<file path="config.mk">
export PLATFORM = ihp-sg13g2
export DESIGN_NAME = uart_calc_sequencer
export DESIGN_NICKNAME = d
export VERILOG_FILES = /design/src/rtl/uart_calc_sequencer_pkg.sv /design/src/rtl/uart_calc_sequencer_bin2bcd.sv /design/src/rtl/uart_calc_sequencer.sv
export SDC_FILE = /design/constraint.sdc
export NUM_CORES = 1
export LEC_CHECK = 0
export ABC_AREA = 1
export BUFFER_PORTS_ARGS = -buffer_cell sg13g2_buf_2
export CELL_PAD_IN_SITES_DETAIL_PLACEMENT = 0
export CELL_PAD_IN_SITES_GLOBAL_PLACEMENT = 1
export CORE_MARGIN = 20
export CORE_UTILIZATION = 40
export DETAILED_ROUTE_END_ITERATION = 16
export GPL_TIMING_DRIVEN = 0
export HOLD_SLACK_MARGIN = 0.08
export PLACE_DENSITY = 0.81
export SKIP_CTS_REPAIR_TIMING = 1
export SYNTH_ARGS = -nofsm -noshare
export SYNTH_HDL_FRONTEND = slang
export SYNTH_SLANG_ARGS = --single-unit
</file>
<file path="constraint.sdc">
create_clock -name clk -period 2.68 [get_ports clk]
set_clock_uncertainty 0.15 [all_clocks]
set_input_delay 0.536 -clock clk [delete_from_list [all_inputs] [get_ports clk]]
set_output_delay 0.536 -clock clk [all_outputs]
set_load 0.005 [all_outputs]
</file>
<file path="src/rtl/uart_calc_sequencer_pkg.sv">
// Shared definitions for the UART calculator sequencer: FSM encoding,
// arithmetic opcodes, ASCII constants and small character/BCD helpers.
package uart_calc_sequencer_pkg;

  typedef enum logic [3:0] {
    ST_IDLE = 4'd0,
    ST_A1   = 4'd1,
    ST_OPR  = 4'd2,
    ST_B0   = 4'd3,
    ST_B1   = 4'd4,
    ST_EXEC = 4'd5,
    ST_WAIT = 4'd6,
    ST_CONV = 4'd7,
    ST_SEND = 4'd8
  } state_t;

  localparam logic [1:0] OP_ADD = 2'd0;
  localparam logic [1:0] OP_SUB = 2'd1;
  localparam logic [1:0] OP_MUL = 2'd2;
  localparam logic [1:0] OP_DIV = 2'd3;

  localparam logic [7:0] ASCII_ZERO  = 8'h30;
  localparam logic [7:0] ASCII_NINE  = 8'h39;
  localparam logic [7:0] ASCII_PLUS  = 8'h2B;
  localparam logic [7:0] ASCII_MINUS = 8'h2D;
  localparam logic [7:0] ASCII_STAR  = 8'h2A;
  localparam logic [7:0] ASCII_SLASH = 8'h2F;
  localparam logic [7:0] ASCII_EOL   = 8'h0A;
  localparam logic [7:0] ASCII_ERR   = 8'h45;

  // Longest response: '-', four digits, terminator.
  localparam int RESP_DEPTH = 6;

  function automatic logic is_digit(input logic [7:0] c);
    return (c >= ASCII_ZERO) && (c <= ASCII_NINE);
  endfunction

  function automatic logic is_oper(input logic [7:0] c);
    return (c == ASCII_PLUS) || (c == ASCII_MINUS) ||
           (c == ASCII_STAR) || (c == ASCII_SLASH);
  endfunction

  function automatic logic [1:0] oper_code(input logic [7:0] c);
    logic [1:0] code;
    case (c)
      ASCII_PLUS:  code = OP_ADD;
      ASCII_MINUS: code = OP_SUB;
      ASCII_STAR:  code = OP_MUL;
      ASCII_SLASH: code = OP_DIV;
      default:     code = OP_ADD;
    endcase
    return code;
  endfunction

  // 10*d built from shifts so no multiplier is inferred; d <= 9 keeps it in 7 bits.
  function automatic logic [6:0] times_ten(input logic [6:0] d);
    return (d << 3'd3) + (d << 3'd1);
  endfunction

  // Double-dabble correction: add 3 to every BCD nibble that is 5 or more.
  function automatic logic [15:0] dabble_adjust(input logic [15:0] v);
    logic [15:0] r;
    r = v;
    for (int i = 0; i < 4; i++) begin
      if (v[4*i +: 4] >= 4'd5) r[4*i +: 4] = v[4*i +: 4] + 4'd3;
      else                     r[4*i +: 4] = v[4*i +: 4];
    end
    return r;
  endfunction

endpackage

</file>
<file path="src/rtl/uart_calc_sequencer_bin2bcd.sv">
// Iterative double-dabble converter: 14-bit binary to four BCD digits.
// One load cycle on start, 14 shift-add-3 iterations, then a one-cycle done.
module uart_calc_sequencer_bin2bcd
  import uart_calc_sequencer_pkg::*;
(
  input  logic        clk,
  input  logic        reset,
  input  logic        start,
  input  logic [13:0] bin,
  output logic        done,
  output logic [15:0] bcd
);

  logic [13:0] shift_r;
  logic [15:0] bcd_r;
  logic [3:0]  cnt_r;
  logic        run_r;
  logic        done_r;
  logic [15:0] adj_s;

  assign adj_s = dabble_adjust(bcd_r);
  assign done  = done_r;
  assign bcd   = bcd_r;

  // Load on start, then shift one binary bit into the corrected BCD field per cycle.
  always_ff @(posedge clk) begin
    if (reset) begin
      shift_r <= 14'd0;
      bcd_r   <= 16'd0;
      cnt_r   <= 4'd0;
      run_r   <= 1'b0;
      done_r  <= 1'b0;
    end else if (start) begin
      shift_r <= bin;
      bcd_r   <= 16'd0;
      cnt_r   <= 4'd0;
      run_r   <= 1'b1;
      done_r  <= 1'b0;
    end else if (run_r) begin
      bcd_r   <= {adj_s[14:0], shift_r[13]};
      shift_r <= {shift_r[12:0], 1'b0};
      cnt_r   <= cnt_r + 4'd1;
      if (cnt_r == 4'd13) begin
        run_r  <= 1'b0;
        done_r <= 1'b1;
      end else begin
        done_r <= 1'b0;
      end
    end else begin
      done_r <= 1'b0;
    end
  end

endmodule

</file>
<file path="src/rtl/uart_calc_sequencer.sv">
// UART calculator sequencer: parses "DD op DD" ASCII frames, launches one
// operation on the shared arithmetic unit and streams the decimal result.
module uart_calc_sequencer
  import uart_calc_sequencer_pkg::*;
#(
  parameter logic [7:0] EOL      = ASCII_EOL,
  parameter logic [7:0] ERR_CHAR = ASCII_ERR
) (
  input  logic        clk,
  input  logic        reset,
  input  logic [7:0]  rx_data,
  input  logic        rx_valid,
  output logic        op_start,
  output logic [1:0]  op_code,
  output logic [6:0]  op_a,
  output logic [6:0]  op_b,
  input  logic        op_done,
  input  logic [13:0] op_result,
  input  logic        op_err,
  output logic [7:0]  tx_data,
  output logic        tx_valid,
  input  logic        tx_ready,
  output logic        busy,
  output logic        overrun
);

  state_t      state_r, state_nxt_s;

  logic [6:0]  a_r, b0_r;
  logic [1:0]  opc_r;
  logic [6:0]  op_a_r, op_b_r;
  logic [1:0]  op_code_r;
  logic        neg_r;
  logic        op_start_r, busy_r, overrun_r;
  logic [7:0]  resp_r [RESP_DEPTH];
  logic [2:0]  tx_idx_r, tx_last_r;
  logic [7:0]  tx_data_r;
  logic        tx_valid_r;

  logic        rx_digit_s, rx_oper_s, class_ok_s;
  logic [6:0]  rx_val_s, b_full_s;
  logic        swap_s, drop_state_s, tx_fire_s, conv_start_s;
  logic        load_err_s, load_num_s;
  logic        bcd_done_s;
  logic [15:0] bcd_s;
  logic [7:0]  num_resp_s [RESP_DEPTH];
  logic [2:0]  num_cnt_s, num_last_s;
  logic        num_seen_s;

  assign rx_digit_s   = is_digit(rx_data);
  assign rx_oper_s    = is_oper(rx_data);
  assign class_ok_s   = (state_r == ST_OPR) ? rx_oper_s : rx_digit_s;
  assign rx_val_s     = {3'b000, rx_data[3:0]};
  assign b_full_s     = times_ten(b0_r) + rx_val_s;
  assign swap_s       = (opc_r == OP_SUB) && (a_r < b_full_s);
  assign drop_state_s = (state_r == ST_EXEC) || (state_r == ST_WAIT) ||
                        (state_r == ST_CONV) || (state_r == ST_SEND);
  assign tx_fire_s    = tx_valid_r && tx_ready;
  assign conv_start_s = (state_r == ST_WAIT) && op_done && !op_err;

  assign op_start = op_start_r;
  assign op_code  = op_code_r;
  assign op_a     = op_a_r;
  assign op_b     = op_b_r;
  assign tx_data  = tx_data_r;
  assign tx_valid = tx_valid_r;
  assign busy     = busy_r;
  assign overrun  = overrun_r;

  uart_calc_sequencer_bin2bcd u_bin2bcd (
    .clk   (clk),
    .reset (reset),
    .start (conv_start_s),
    .bin   (op_result),
    .done  (bcd_done_s),
    .bcd   (bcd_s)
  );

  // State register.
  always_ff @(posedge clk) begin
    if (reset) state_r <= ST_IDLE;
    else       state_r <= state_nxt_s;
  end

  // Next-state logic plus the strobes that load the response buffer.
  always_comb begin
    state_nxt_s = state_r;
    load_err_s  = 1'b0;
    load_num_s  = 1'b0;
    case (state_r)
      ST_IDLE: begin
        if (rx_valid && rx_digit_s) state_nxt_s = ST_A1;
        else                        state_nxt_s = ST_IDLE;
      end
      ST_A1, ST_OPR, ST_B0, ST_B1: begin
        if (!rx_valid) begin
          state_nxt_s = state_r;
        end else if (!class_ok_s) begin
          state_nxt_s = ST_SEND;
          load_err_s  = 1'b1;
        end else if (state_r == ST_A1) begin
          state_nxt_s = ST_OPR;
        end else if (state_r == ST_OPR) begin
          state_nxt_s = ST_B0;
        end else if (state_r == ST_B0) begin
          state_nxt_s = ST_B1;
        end else begin
          state_nxt_s = ST_EXEC;
        end
      end
      ST_EXEC: state_nxt_s = ST_WAIT;
      ST_WAIT: begin
        if (op_done && op_err) begin
          state_nxt_s = ST_SEND;
          load_err_s  = 1'b1;
        end else if (op_done) begin
          state_nxt_s = ST_CONV;
        end else begin
          state_nxt_s = ST_WAIT;
        end
      end
      ST_CONV: begin
        if (bcd_done_s) begin
          state_nxt_s = ST_SEND;
          load_num_s  = 1'b1;
        end else begin
          state_nxt_s = ST_CONV;
        end
      end
      ST_SEND: begin
        if (tx_fire_s && (tx_idx_r == tx_last_r)) state_nxt_s = ST_IDLE;
        else                                      state_nxt_s = ST_SEND;
      end
      default: state_nxt_s = ST_IDLE;
    endcase
  end

  // Builds the numeric response: optional '-', digits without leading zeros, EOL.
  always_comb begin
    for (int i = 0; i < RESP_DEPTH; i++) num_resp_s[i] = 8'h00;
    num_seen_s = 1'b0;
    if (neg_r) begin
      num_resp_s[0] = ASCII_MINUS;
      num_cnt_s     = 3'd1;
    end else begin
      num_cnt_s     = 3'd0;
    end
    for (int i = 3; i >= 0; i--) begin
      if ((bcd_s[4*i +: 4] != 4'd0) || num_seen_s || (i == 0)) begin
        num_resp_s[num_cnt_s] = {4'h3, bcd_s[4*i +: 4]};
        num_cnt_s             = num_cnt_s + 3'd1;
        num_seen_s            = 1'b1;
      end else begin
        num_seen_s            = num_seen_s;
      end
    end
    num_resp_s[num_cnt_s] = EOL;
    num_last_s            = num_cnt_s;
  end

  // Operand assembly; the subtraction swap keeps op_a >= op_b for the unit.
  always_ff @(posedge clk) begin
    if (reset) begin
      a_r       <= 7'd0;
      b0_r      <= 7'd0;
      opc_r     <= OP_ADD;
      op_a_r    <= 7'd0;
      op_b_r    <= 7'd0;
      op_code_r <= OP_ADD;
      neg_r     <= 1'b0;
    end else if (rx_valid && class_ok_s) begin
      case (state_r)
        ST_IDLE: a_r   <= rx_val_s;
        ST_A1:   a_r   <= times_ten(a_r) + rx_val_s;
        ST_OPR:  opc_r <= oper_code(rx_data);
        ST_B0:   b0_r  <= rx_val_s;
        ST_B1: begin
          op_code_r <= opc_r;
          neg_r     <= swap_s;
          op_a_r    <= swap_s ? b_full_s : a_r;
          op_b_r    <= swap_s ? a_r : b_full_s;
        end
        default: ;
      endcase
    end
  end

  // Registered status strobes: launch pulse, busy and dropped-byte indication.
  always_ff @(posedge clk) begin
    if (reset) begin
      op_start_r <= 1'b0;
      busy_r     <= 1'b0;
      overrun_r  <= 1'b0;
    end else begin
      op_start_r <= (state_nxt_s == ST_EXEC);
      busy_r     <= (state_nxt_s != ST_IDLE);
      overrun_r  <= rx_valid && drop_state_s;
    end
  end

  // Response buffer and transmit side: present bytes in order, hold under backpressure.
  always_ff @(posedge clk) begin
    if (reset) begin
      for (int i = 0; i < RESP_DEPTH; i++) resp_r[i] <= 8'h00;
      tx_idx_r   <= 3'd0;
      tx_last_r  <= 3'd0;
      tx_data_r  <= 8'h00;
      tx_valid_r <= 1'b0;
    end else if (load_err_s) begin
      resp_r[0]  <= ERR_CHAR;
      resp_r[1]  <= EOL;
      tx_idx_r   <= 3'd0;
      tx_last_r  <= 3'd1;
      tx_data_r  <= ERR_CHAR;
      tx_valid_r <= 1'b1;
    end else if (load_num_s) begin
      resp_r     <= num_resp_s;
      tx_idx_r   <= 3'd0;
      tx_last_r  <= num_last_s;
      tx_data_r  <= num_resp_s[0];
      tx_valid_r <= 1'b1;
    end else if (tx_fire_s) begin
      if (tx_idx_r == tx_last_r) begin
        tx_valid_r <= 1'b0;
      end else begin
        tx_idx_r   <= tx_idx_r + 3'd1;
        tx_data_r  <= resp_r[tx_idx_r + 3'd1];
      end
    end
  end

endmodule
</file>
Word level (Yosys, flattened, before mapping)

Cells that the tools add are included.

$add $sub $neg: 14
Magnitude comparators: 18
Equal/unequal tests: 18
Muxes and demuxes: 71
Bitwise operators: 12
Reduce and logical (&&, ||, !) cells: 49

Operators by type and width:

| operator                                                          | count |
|---|---|
| bitwise mux 48 bit                                                | 4 |
| 2-to-1 mux 48 bit                                                 | 3 |
| demux 8 bit (select 3 bit)                                        | 5 |
| 2-to-1 mux 8 bit                                                  | 10 |
| 2-to-1 mux 47 bit                                                 | 1 |
| AND 36 bit                                                        | 1 |
| inverter 36 bit                                                   | 1 |
| == test 8 x 6 -> 1 bit, second input constant                     | 4 |
| 2-to-1 mux 4 bit                                                  | 8 |
| 2-to-1 mux 14 bit                                                 | 2 |
| binary-select mux 8 bit (select 3 bit)                            | 1 |
| greater-or-equal comparator 4 bit, second input constant          | 6 |
| inverter 3 -> 4 bit                                               | 6 |
| one-hot mux 4 bit (6 select lines)                                | 1 |
| 2-to-1 mux 1 bit                                                  | 22 |
| 2-to-1 mux 7 bit                                                  | 3 |
| == test 4 x 3 -> 1 bit, second input constant                     | 5 |
| < comparator 4 x 1 -> 1 bit, second input constant                | 5 |
| 2-to-1 mux 3 bit                                                  | 6 |
| AND reduction 2 bit                                               | 9 |
| greater-or-equal comparator 4 x 3 -> 1 bit, second input constant | 4 |
| nonzero test 4 bit                                                | 4 |
| adder 3 x 1 -> 3 bit, second input constant                       | 5 |
| logical AND 1 bit                                                 | 15 |
| 31 further kinds                                                  | 51 |

Flip-flop bits (word level): 136
Bits of input ports: 28
Output and inout port bits: 28
Logic and storage cells: 212

Longest topological paths before layout

Gate-level depths: netlist (run 1).

Depth in word-level cells: 17
Gate-level depth with buffers: 19
Gate-level depth less buffers: 17

Hierarchy

From an unflattened synthesis (run 1), not the netlist that was laid out.

Cell total of the unflattened synthesis: 901
Area total of the unflattened synthesis: 12,378.8 um2

Modules (own cells, without submodules):

| module                      | times used | cells each | area an instance (um2) | sequential area each (um2) |
|---|---|---|---|---|
| uart_calc_sequencer         | 1          | 666        | 8,884.4                | 3,821.1 |
| uart_calc_sequencer_bin2bcd | 1          | 235        | 3,494.4                | 1,763.6 |

Worst setup path before layout (run 1)

OpenSTA, ideal clock, no wires.

Path kind: input to register
Start point: in rx_data[1]
End point: reg op_a_r[5], in the netlist op_a[5]
Library setup time: 126 ps
Arrival time: 1,740 ps
Required time: 2,404 ps
Setup slack: 664 ps
Cell stages on the path: 15
Buffers on the path: 3
Cell sequence: buf_8 > nand2_2 > o21ai_1 > nor2b_2 > xnor2_1 > nor2_1 > nand2b_1 > nand3_1 > nand3_1 > buf_4 > nand2_2 > buf_8 > nand2_1 > nand3_1 > a21oi_1

Longest elaborated chain between the ends: 7
Elaborated cells on any way between the ends: 17
Those cells by class: add/sub: 1; order compare: 3; eq/ne: 4; mux: 2; reduce/logical: 7

RTL lines:

| item                                                                         | RTL line                   | text |
|---|---|---|
| from (decl)                                                                  | uart_calc_sequencer.sv:11  | `input logic [7:0] rx_data,` |
| parallel branches: the longest is 7 deep, another holds adder 7 x 4 -> 7 bit | --                         |  |
| to (signal assigned)                                                         | uart_calc_sequencer.sv:180 | `op_a_r <= swap_s ? b_full_s : a_r;` |
| to (decl)                                                                    | uart_calc_sequencer.sv:31  | `logic [6:0] op_a_r, op_b_r;` |

Parallel ways; which one is timed is not known.
A chain may end at the register's enable or synchronous reset.

Final worst setup path (run 1)

Start point: reg state_r[2]
End point: reg neg_r

Longest elaborated chain between the ends: 4
Elaborated cells on any way between the ends: 5
Those cells by class: eq/ne: 2; mux: 1; reduce/logical: 2

RTL lines:

| item                                   | RTL line                   | text |
|---|---|---|
| from (decl)                            | uart_calc_sequencer.sv:27  | `state_t state_r, state_nxt_s;` |
| from (signal assigned)                 | uart_calc_sequencer.sv:82  | `else state_r <= state_nxt_s;` |
| == test 4 x 2 -> 1 bit                 | uart_calc_sequencer.sv:52  | `assign class_ok_s = (state_r == ST_OPR) ? rx_oper_s : rx_digit_s;` |
| 2-to-1 mux 1 bit                       | uart_calc_sequencer.sv:52  |  |
| logical AND 1 bit                      | uart_calc_sequencer.sv:171 | `end else if (rx_valid && class_ok_s) begin` |
| AND reduction 2 bit (no source line) * | --                         |  |
| to (signal assigned)                   | uart_calc_sequencer.sv:179 | `neg_r <= swap_s;` |
| to (decl)                              | uart_calc_sequencer.sv:33  | `logic neg_r;` |

Mark *: on every way between the ends. The rest lies on a longest branch, timed or not.

==> flow_metrics.tcl, run 1 <==
set metrics [dict create \
    status "finished with violations" \
    violations "max-fanout violations" \
    cp_max_fo 8 \
    dp_slack_ns 0.177 \
    fin_crit_sh 0.802 \
    hold-worst-slack_ns 0.144 \
    synth-seq-cells 114 \
    grt_pass1_wl_um 42000 \
    die_height_um 215 \
    rsz0062_at_grt "no" \
    slew_headroom 0.860 \
    row_count 45 \
    fillers 1792 \
    drtIter0Drc 267 \
    post-route-util 0.514 \
    max-vdd-ir-drop_uv 8930 \
    numCtsBuffers 49 \
    route.metal3.wl_um 12400 \
    fanout_violations 1 \
    finalSetupTns_ns 0 \
    port_buffers 50 \
    min_period_ns 2.15 \
    gp_congestion 0.497 \
    grt_overflow 0 \
    num_antenna_cells 0 \
    cts_buffer_depth 3 \
    grt_start_max_net_pins 17 \
    clkSlewWorstSetupHoldPaths_ns 0.02 \
    p_leak_nw 964 \
    numClockSinks 114 \
    die_x_um 215 \
    track_usage 0.0801 \
    p_per_area_nw_per_um2 322 \
    ys.flop_type "dfrbpq_1" \
    cts_tree "built" \
    antenna_found_initial 0 \
    maxCapViolCount 0 \
    layout.nets 1142 \
    worstSkewPairLatency_ns 0.37 \
    viasPerCell 5.56 \
    synthXorXnorAreaFrac 0.0298 \
    synth.avg_cell_area_um2 14.0 \
    critical_path_arrival_ns 2.23 \
    area_growth_pct 25.0 \
    setup_viol_count_final 0 \
    nWellTaps 0 \
    vias 6259 \
    synth_compound_area_frac 0.190 \
    hold_viol 0 \
    fin_total_pwr_mw 4.90 \
    cts-root-buf "buf_8" \
    synth_cell_types 33 \
    regArea_um2 5580 \
    yosys.area_share.simple 0.234 \
    ios 56 \
    critPathCaptureType "flop" \
    cts-htree-levels 5 \
    critPathKind "flop to flop" \
    synth_comb_area_leader "simple AND/OR/NAND/NOR gates" \
    multi_input_area_um2 5540 \
    synthCells 873 \
    wirelength_um 26900 \
    wl_metal2_um 13700 \
    drc 0 \
    cp-start-kind "flop" \
    wl_metal4_um 768 \
    yosysWarnings 1 \
    dr.pass1.iters 5 \
    ant_nets 0 \
    synth-seq-area-share 0.458 \
    grt_pass1_vias 6350 \
    drive_above_1_share 0.124 \
    hold_path.class "flop to flop" \
    syn_area_um2 12200 \
    critPathRequiredTime_ns 2.76 \
    max_freq_mhz 465 \
    die_area_um2 46000 \
    muxShareOfSynthArea 0 \
    dp_hpwl_um 21000 \
    core_um2 29600 \
    worstMarginPinSlew_ns 0.352 \
    timing.final.ws_setup_ns 0.530 \
    wl_per_cell_um 23.9 \
    initial_core_util 0.411 \
    maxSlewViolCount 0 \
]
power by group:
group          switching (mW)  internal, mW
combinational          0.0656        0.0283
sequential           0.000462          2.31
clock                   0.715          1.78
total                   0.781          4.12
cell type report:
| class | count | area share |
|---|---|---|
| plain buffers | 57 | 0.0361 |
| multi-input cells | 611 | 0.363 |
| inverters | 89 | 0.0328 |
| clock inverters | 14 | 0.00500 |
| tie cells | 115 | 0.0548 |
| repair buffers | 77 | 0.0426 |
| flip-flops and latches | 114 | 0.367 |
| clock buffers | 49 | 0.0987 |
placed cells by master (no fill, tap or decap), types with 23 or more instances in the layout:
cell        n
a21oi_1   136
nand2_1   128
dfrbpq_1  114
tiehi     114
nor2_1    101
inv_1      97
buf_1      71
o21ai_1    59
buf_2      54
buf_8      40
nand3_1    32
nor3_1     23
critical path, cell delays in order, from the launching register on:
cell      delay [ns]
dfrbpq_1        0.21
inv_1           0.05
nor2_1          0.08
inv_1           0.08
nor3_1          0.18
nand3b_1        0.12
buf_2           0.12
inv_2           0.11
nor3_1          0.07
nand2_1         0.07
inv_2           0.05
nor2_2          0.20
buf_2           0.16
buf_1           0.19
o21ai_1         0.09
a21oi_1         0.08
layer usage:
layer   track usage  up-vias  share of wire
Metal1            -     3377              -
Metal2        0.191     2762           0.51
Metal3        0.134      116           0.46
Metal4     0.000970        4          0.029
Metal5            0        -         0.0016
flip-flops by register name, indices dropped and copies added (netlist names), 2 cells and up:
name,cells
tx_idx_r,3
resp_r,27
a_r,7
b0_r,4
u_bin2bcd.bcd,16
op_code,2
opc_r,2
op_a,7
u_bin2bcd.cnt_r,4
op_b,7
tx_last_r,3
tx_data,7
state_r,4
u_bin2bcd.shift_r,14
per-stage QoR:
| stage | std cells | instance area [um^2] |
|---|---|---|
| detailed placement | 1063 | 13700 |
| global placement | 1036 | 13500 |
| finish | 1126 | 15200 |
| global route | 1126 | 15200 |
| floorplan | 986 | 13000 |
| CTS | 1126 | 15200 |
cell usage after synthesis (7+ instances only):
cell / number / area (um^2)
nand2b_1: 10 / 90.7
a221oi_1: 17 / 247
o21ai_1: 59 / 535
buf_8: 7 / 165
dfrbpq_1: 114 / 5580
and3_1: 13 / 165
buf_1: 44 / 319
nor2_2: 10 / 109
nand3_1: 32 / 290
xnor2_1: 17 / 247
xor2_1: 8 / 116
inv_1: 83 / 452
and2_1: 7 / 63.5
nor2_1: 101 / 733
a21oi_1: 136 / 1230
nand2_2: 7 / 76.2
nand2_1: 128 / 929
a22oi_1: 22 / 239
nor3_1: 23 / 209
cell families after synthesis:
| family | after synthesis |
|---|---|
| AO/OA/AOI/OAI | 239 |
| XOR/XNOR | 25 |
| buffers and inverters | 146 |
| flip-flops | 114 |
| other | 2 |
| AND/OR/NAND/NOR | 347 |
worst paths after layout:
kind | from | slack [ns] | to | depth (start not counted)
worst min-delay path | resp_r[45]$_SDFFE_PP0P_ | 0.14 | resp_r[45]$_SDFFE_PP0P_ | 2
worst min register to register | resp_r[45]$_SDFFE_PP0P_ | 0.14 | resp_r[45]$_SDFFE_PP0P_ | 2
worst max register to register | state_r[2]$_SDFF_PP0_ | 0.53 | neg_r$_SDFFE_PP0P_ | 15
worst max-delay path | state_r[2]$_SDFF_PP0_ | 0.53 | neg_r$_SDFFE_PP0P_ | 15
(Power assumes the default switching activity.)
==> inputs of run 2 (changes only) <==
--- a/config.mk
+++ b/config.mk
@@ -5,7 +5,7 @@
 export SDC_FILE = /design/constraint.sdc
 export NUM_CORES = 1
 export LEC_CHECK = 0
-export ABC_AREA = 1
+export ABC_AREA = 0
 export BUFFER_PORTS_ARGS = -buffer_cell sg13g2_buf_2
 export CELL_PAD_IN_SITES_DETAIL_PLACEMENT = 0
 export CELL_PAD_IN_SITES_GLOBAL_PLACEMENT = 1
@@ -14,7 +14,7 @@
 export DETAILED_ROUTE_END_ITERATION = 16
 export GPL_TIMING_DRIVEN = 0
 export HOLD_SLACK_MARGIN = 0.08
-export PLACE_DENSITY = 0.81
+export PLACE_DENSITY = 0.83
 export SKIP_CTS_REPAIR_TIMING = 1
 export SYNTH_ARGS = -nofsm -noshare
 export SYNTH_HDL_FRONTEND = slang
==> constraint.sdc (replaced) <==
create_clock -name clk -period 1.8 [get_ports clk]
set_clock_uncertainty 0.15 [all_clocks]
set_input_delay 0.36 -clock clk [delete_from_list [all_inputs] [get_ports clk]]
set_output_delay 0.36 -clock clk [all_outputs]
set_load 0.005 [all_outputs]
==> flow_metrics.tcl, run 2 <==
set metrics [dict create \
    dpl_cell_area_um2 15000 \
    gp_congestion 0.504 \
    final_cells 1271 \
    cts-htree-levels 5 \
    p_leak_nw 1030 \
    route.metal3.wl_um 14700 \
    critPathRequiredTime_ns 1.88 \
    fanout_violations 1 \
    netSwitchingFraction 0.164 \
    cts_buffer_depth 3 \
    ios 56 \
    slowest_delay_ns 0.17 \
    vias 7339 \
    slew_headroom 0.867 \
    syn_area_um2 13300 \
    synth-seq-cells 114 \
    synth_cell_types 40 \
    seq_power_share 0.465 \
    timing.final.ws_setup_ns -0.0656 \
    wl_per_cell_um 24.7 \
    post-route-util 0.551 \
    rsz0062_at_grt "yes" \
    violations "max-fanout violations, negative setup slack" \
    status "finished with violations" \
    grt_overflow 0 \
    initial_core_util 0.411 \
    worstMarginPinSlew_ns 0.334 \
    row_count 47 \
    maxCapViolCount 0 \
    ys.flop_type "dfrbpq_1" \
    synth.top_cell.area_share 0.420 \
    worstSkewPairLatency_ns 0.37 \
    numCtsBuffers 49 \
    area_growth_pct 33.9 \
    cp_max_fo 8 \
    crit_path_cell_trace "buf_4 > buf_16 > buf_16 > buf_8 > buf_8 > a22oi_1 > o21ai_1 > nand3_1 > xnor2_1 > buf_1 > a21oi_2 > a21oi_2 > buf_8 > buf_16 > nand3_1 > a21oi_1" \
    intPower_mw 6.19 \
    fin_crit_sh 1.04 \
    top_register "resp_r" \
    cts-root-buf "buf_8" \
    design_area_um2 17800 \
    drc 0 \
    port_buffers 49 \
    core_um2 32300 \
    numClockSinks 114 \
    ant_nets 0 \
    grt_pass1_wl_um 47300 \
    drive_above_1_share 0.175 \
    cts_tree "built" \
    grt_start_max_net_pins 17 \
    hold-worst-slack_ns 0.106 \
    synth_top_area_cell "dfrbpq_1" \
    synth_most_common_cell "dfrbpq_1" \
    wirelength_um 31400 \
    clkSlewWorstSetupHoldPaths_ns 0.02 \
    layout_common_cells "buf_1, tiehi, dfrbpq_1, nor2_1, a21oi_1" \
    numPlacedInstances 1127 \
    track_usage 0.0832 \
    drtIter0Drc 300 \
    hold_path.class "primary input to flop" \
    synthCells 906 \
    wl_metal4_um 1050 \
    largest_reg_flops 27 \
    p_switching_mw 1.21 \
    max-vdd-ir-drop_uv 14100 \
    dp_hpwl_um 23300 \
    min_period_ns 1.87 \
    cp-start-kind "primary input" \
    setup_viol_count_final 7 \
    layout.nets 1287 \
    die_area_um2 49400 \
    grt_pass1_vias 7172 \
    finalSetupTns_ns -0.200 \
    die_x_um 222 \
    yosys-top-cells-area "dfrbpq_1, a21oi_1, o21ai_1" \
    p_comb_frac 0.030 \
    dp_slack_ns -0.885 \
    nWellTaps 0 \
    p_per_area_nw_per_um2 416 \
    critical_path_arrival_ns 1.95 \
    final_common_cell "buf_1" \
    maxSlewViolCount 0 \
    dr.pass1.iters 4 \
    fin_total_pwr_mw 7.40 \
    antenna_found_initial 0 \
    die_height_um 222 \
    synth-seq-area-share 0.420 \
    wl_metal2_um 15600 \
    yosysWarnings 1 \
    max_freq_mhz 536 \
    critPathSlowestCell "nand3_1" \
    hold_viol 0 \
    viasPerCell 5.77 \
    num_antenna_cells 0 \
    synth.avg_cell_area_um2 14.7 \
    synth_common_cells "dfrbpq_1, nor2_1, a21oi_1, o21ai_1, nand2_1" \
    critPathKind "primary input to flop" \
    critPathCaptureType "flop" \
    clockPowerShare 0.505 \
]
[run 2: cell count changes after synthesis, sizes merged, moves of 7 or more]
cell,previous run,this run
a21oi,137,102
and2,7,29
nand4,2,12
a221oi,17,25
mux2,0,12
buf,57,93
nand2b,10,17
xnor2,17,30
o21ai,59,91
inv,89,32
nor3,25,32
nand2,135,87
or2,0,13
[run 2: power groups by stage]
| stage | clock (mW) | sequential [mW] | combinational, mW |
|---|---|---|---|
| 4_1_cts | 3.76 | 3.44 | 0.180 |
| 6_report | 3.73 | 3.44 | 0.225 |
| 5_1_grt | 3.90 | 3.44 | 0.247 |
| 2_1_floorplan | 0 | 3.47 | 0.115 |
| 3_5_place_dp | 0 | 3.47 | 0.179 |
| 3_3_place_gp | 0 | 3.47 | 0.168 |
[run 2: cells by family (layout without fill, tap and decap cells)]
logic type | Yosys count | after routing | share of synthesized area
DFF | 114 | 114 | 0.420
and+or+nand+nor | 367 | 367 | 0.240
AOI/OAI and AO/OA | 243 | 243 | 0.182
buffers and inverters | 125 | 377 | 0.0884
other | 2 | 115 | 0.00109
xor gates and xnor gates | 40 | 40 | 0.0437
muxes | 15 | 15 | 0.0251
[run 2: area by class of cell]
type | count | area (um^2)
flip-flops and latches | 114 | 5590
inverters | 32 | 181
multi-input cells | 665 | 6650
tie cells | 115 | 835
clock inverters | 14 | 76.2
fillers | 1801 | 14500
plain buffers | 89 | 971
clock buffers | 49 | 1500
repair buffers | 193 | 2000
[run 2: routing by layer]
metal	up-vias	global-route usage	part of all wire
Metal1	3807	-	-
Metal2	3329	0.194	0.50
Metal3	194	0.143	0.47
Metal4	9	0.00108	0.033
Metal5	-	0	0.0020
[run 2: path summary, 6_finish.rpt]
path | slack (ns) | end | cells after the start | start
worst max-delay path | -0.07 | neg_r$_SDFFE_PP0P_ | 16 | rx_data[2]
worst min-delay path | 0.11 | tx_valid$_SDFFE_PP0P_ | 4 | tx_ready
worst max register to register | -0.05 | neg_r$_SDFFE_PP0P_ | 13 | b0_r[1]$_SDFFE_PP0P_
worst min register to register | 0.14 | op_b[1]$_SDFFE_PP0P_ | 2 | op_b[1]$_SDFFE_PP0P_
[run 2: critical path: cells and delay by family]
family,cells,cell delay (ns)
AND/OR/NAND/NOR,2,0.27
AO/OA/AOI/OAI,5,0.51
XOR/XNOR,1,0.16
buffers and inverters,8,0.66
==> inputs of run 3 (changes only) <==
--- a/config.mk
+++ b/config.mk
@@ -5,8 +5,9 @@
 export SDC_FILE = /design/constraint.sdc
 export NUM_CORES = 1
 export LEC_CHECK = 0
-export ABC_AREA = 0
+export ABC_AREA = 1
 export BUFFER_PORTS_ARGS = -buffer_cell sg13g2_buf_2
+export CAP_MARGIN = 10
 export CELL_PAD_IN_SITES_DETAIL_PLACEMENT = 0
 export CELL_PAD_IN_SITES_GLOBAL_PLACEMENT = 1
 export CORE_MARGIN = 20
@@ -14,7 +15,7 @@
 export DETAILED_ROUTE_END_ITERATION = 16
 export GPL_TIMING_DRIVEN = 0
 export HOLD_SLACK_MARGIN = 0.08
-export PLACE_DENSITY = 0.83
+export PLACE_DENSITY = 0.84
 export SKIP_CTS_REPAIR_TIMING = 1
 export SYNTH_ARGS = -nofsm -noshare
 export SYNTH_HDL_FRONTEND = slang
==> flow_metrics.tcl, run 3 (synthesis results as in run 1) <==
set metrics [dict create \
    layout_common_cells "a21oi_1, nand2_1, tiehi, dfrbpq_1, buf_1" \
    r2r_slack_ns -0.06 \
    gp_congestion 0.495 \
    cp_max_fo 8 \
    p_leak_nw 922 \
    slew_headroom 0.853 \
    fin_crit_sh 1.04 \
    cts-root-buf "buf_8" \
    rsz0062_at_grt "yes" \
    intPower_mw 6.16 \
    cts_tree "built" \
    numCtsBuffers 49 \
    finalSetupTns_ns -0.513 \
    timing.final.ws_setup_ns -0.0642 \
    maxSlewViolCount 0 \
    seq_power_share 0.470 \
    worstPathBufferInverterCount 3 \
    wirelength_um 28100 \
    hold_path.class "primary input to flop" \
    critPathRequiredTime_ns 1.90 \
    drc 0 \
    hold_viol 0 \
    core_um2 29600 \
    die_area_um2 46000 \
    drtIter0Drc 363 \
    viasPerCell 5.63 \
    drive_above_1_share 0.166 \
    top_register "resp_r" \
    grt_start_max_net_pins 17 \
    numPlacedInstances 1063 \
    worstMarginPinSlew_ns 0.370 \
    wl_per_cell_um 23.5 \
    ios 56 \
    clockPowerShare 0.507 \
    dp_hpwl_um 20700 \
    critPathCaptureType "flop" \
    crit_family "simple AND/OR/NAND/NOR gates" \
    num_antenna_cells 0 \
    netSwitchingFraction 0.159 \
    port_buffers 50 \
    critical_path_arrival_ns 1.97 \
    reg2regPathDepth 15 \
    die_height_um 215 \
    slowest_delay_ns 0.18 \
    row_count 45 \
    violations "max-fanout violations, negative setup slack" \
    setup_viol_count_final 15 \
    cp_common_cell "nand2_2" \
    p_switching_mw 1.17 \
    crit_cells 15 \
    layout.nets 1212 \
    max_freq_mhz 536 \
    maxCapViolCount 0 \
    worstSkewPairLatency_ns 0.37 \
    max-vdd-ir-drop_uv 16900 \
    dr.pass1.iters 5 \
    clkSlewWorstSetupHoldPaths_ns 0.03 \
    min_period_ns 1.86 \
    dp_slack_ns -0.522 \
    ant_nets 0 \
    numClockSinks 114 \
    p_per_area_nw_per_um2 450 \
    track_usage 0.0792 \
    grt_pass1_wl_um 41400 \
    die_x_um 215 \
    dpl_cell_area_um2 13700 \
    cp-start-kind "flop" \
    cts-htree-levels 5 \
    status "finished with violations" \
    grt_overflow 0 \
    critPathKind "flop to flop" \
    p_comb_frac 0.023 \
    final_cells 1196 \
    antenna_found_initial 0 \
    grt_pass1_vias 6370 \
    cts_buffer_depth 3 \
    design_area_um2 16300 \
    area_growth_pct 33.4 \
    min_delay_path_depth 3 \
    critPathSlowestCell "dfrbpq_1" \
    nWellTaps 0 \
    largest_reg_flops 27 \
    fanout_violations 1 \
    final_common_cell "a21oi_1" \
    initial_core_util 0.411 \
    crit_path_cell_trace "buf_8 > nand2_2 > o21ai_1 > nor2b_2 > a21oi_2 > o21ai_1 > nor2b_2 > nand2_2 > nand2_2 > nand2_2 > buf_2 > inv_4 > nor2_2 > nor3_2 > nor2_1" \
    vias 6736 \
]
==> run 3: changes by cell type in the layout (fill, tap and decap cells not counted), sizes merged, moves of 8 or more <==
cell    before  now
xnor2       30   17
and2        29    7
inv         46  103
nand4       12    2
nand2       87  135
o21ai       91   59
buf        317  234
a221oi      25   17
a21oi      102  137
mux2        12    0
or2         13    0
==> run 3: per-stage QoR <==
| stage | utilization | hold WS (ns) | total power, mW |
|---|---|---|---|
| 2_1_floorplan | - | 0.120 | 3.55 |
| 3_3_place_gp | 0.454 | 0.135 | 3.59 |
| 3_5_place_dp | 0.461 | 0.143 | 3.60 |
| 4_1_cts | 0.514 | 0.0182 | 7.32 |
| 5_1_grt | 0.548 | 0.0968 | 7.53 |
| 6_report | 0.548 | 0.0986 | 7.32 |
==> run 3: power by group through the flow <==
stage | Sequential, mW | Combinational (mW) | Clock (mW)
2_1_floorplan | 3.46 | 0.0868 | 0
3_5_place_dp | 3.46 | 0.137 | 0
3_3_place_gp | 3.46 | 0.130 | 0
6_report | 3.44 | 0.169 | 3.71
4_1_cts | 3.44 | 0.137 | 3.75
5_1_grt | 3.44 | 0.189 | 3.90
==> run 3: per-layer routing <==
layer / track usage / routed length (um) / vias up
Metal2: 0.190 / 14600 / 3014
Metal4: 0.00136 / 1100 / 0
Metal5: 0 / 0 / -
Metal1: - / - / 3514
Metal3: 0.131 / 12400 / 208
==> run 3: worst min-delay path, cell delays in order <==
cell     delay [ns]
buf_2          0.10
inv_1          0.06
a21oi_1        0.06
==> run 3: layout make-up <==
cell class	count	area, um^2
fill	1725	13400
multi-input combinational	611	5690
sequential	114	5590
clock buffer	49	1500
timing repair buffer	149	1490
tie	115	835
buffer	55	555
inverter	89	519
clock inverter	14	76.2
==> run 3: worst paths after layout <==
check	endpoint	startpoint
max	op_a[2]$_SDFFE_PP0P_	b0_r[0]$_SDFFE_PP0P_
min	a_r[0]$_SDFFE_PP0P_	rx_data[0]
max reg2reg	op_a[2]$_SDFFE_PP0P_	b0_r[0]$_SDFFE_PP0P_
min reg2reg	tx_data[5]$_SDFFE_PP0P_	tx_data[5]$_SDFFE_PP0P_
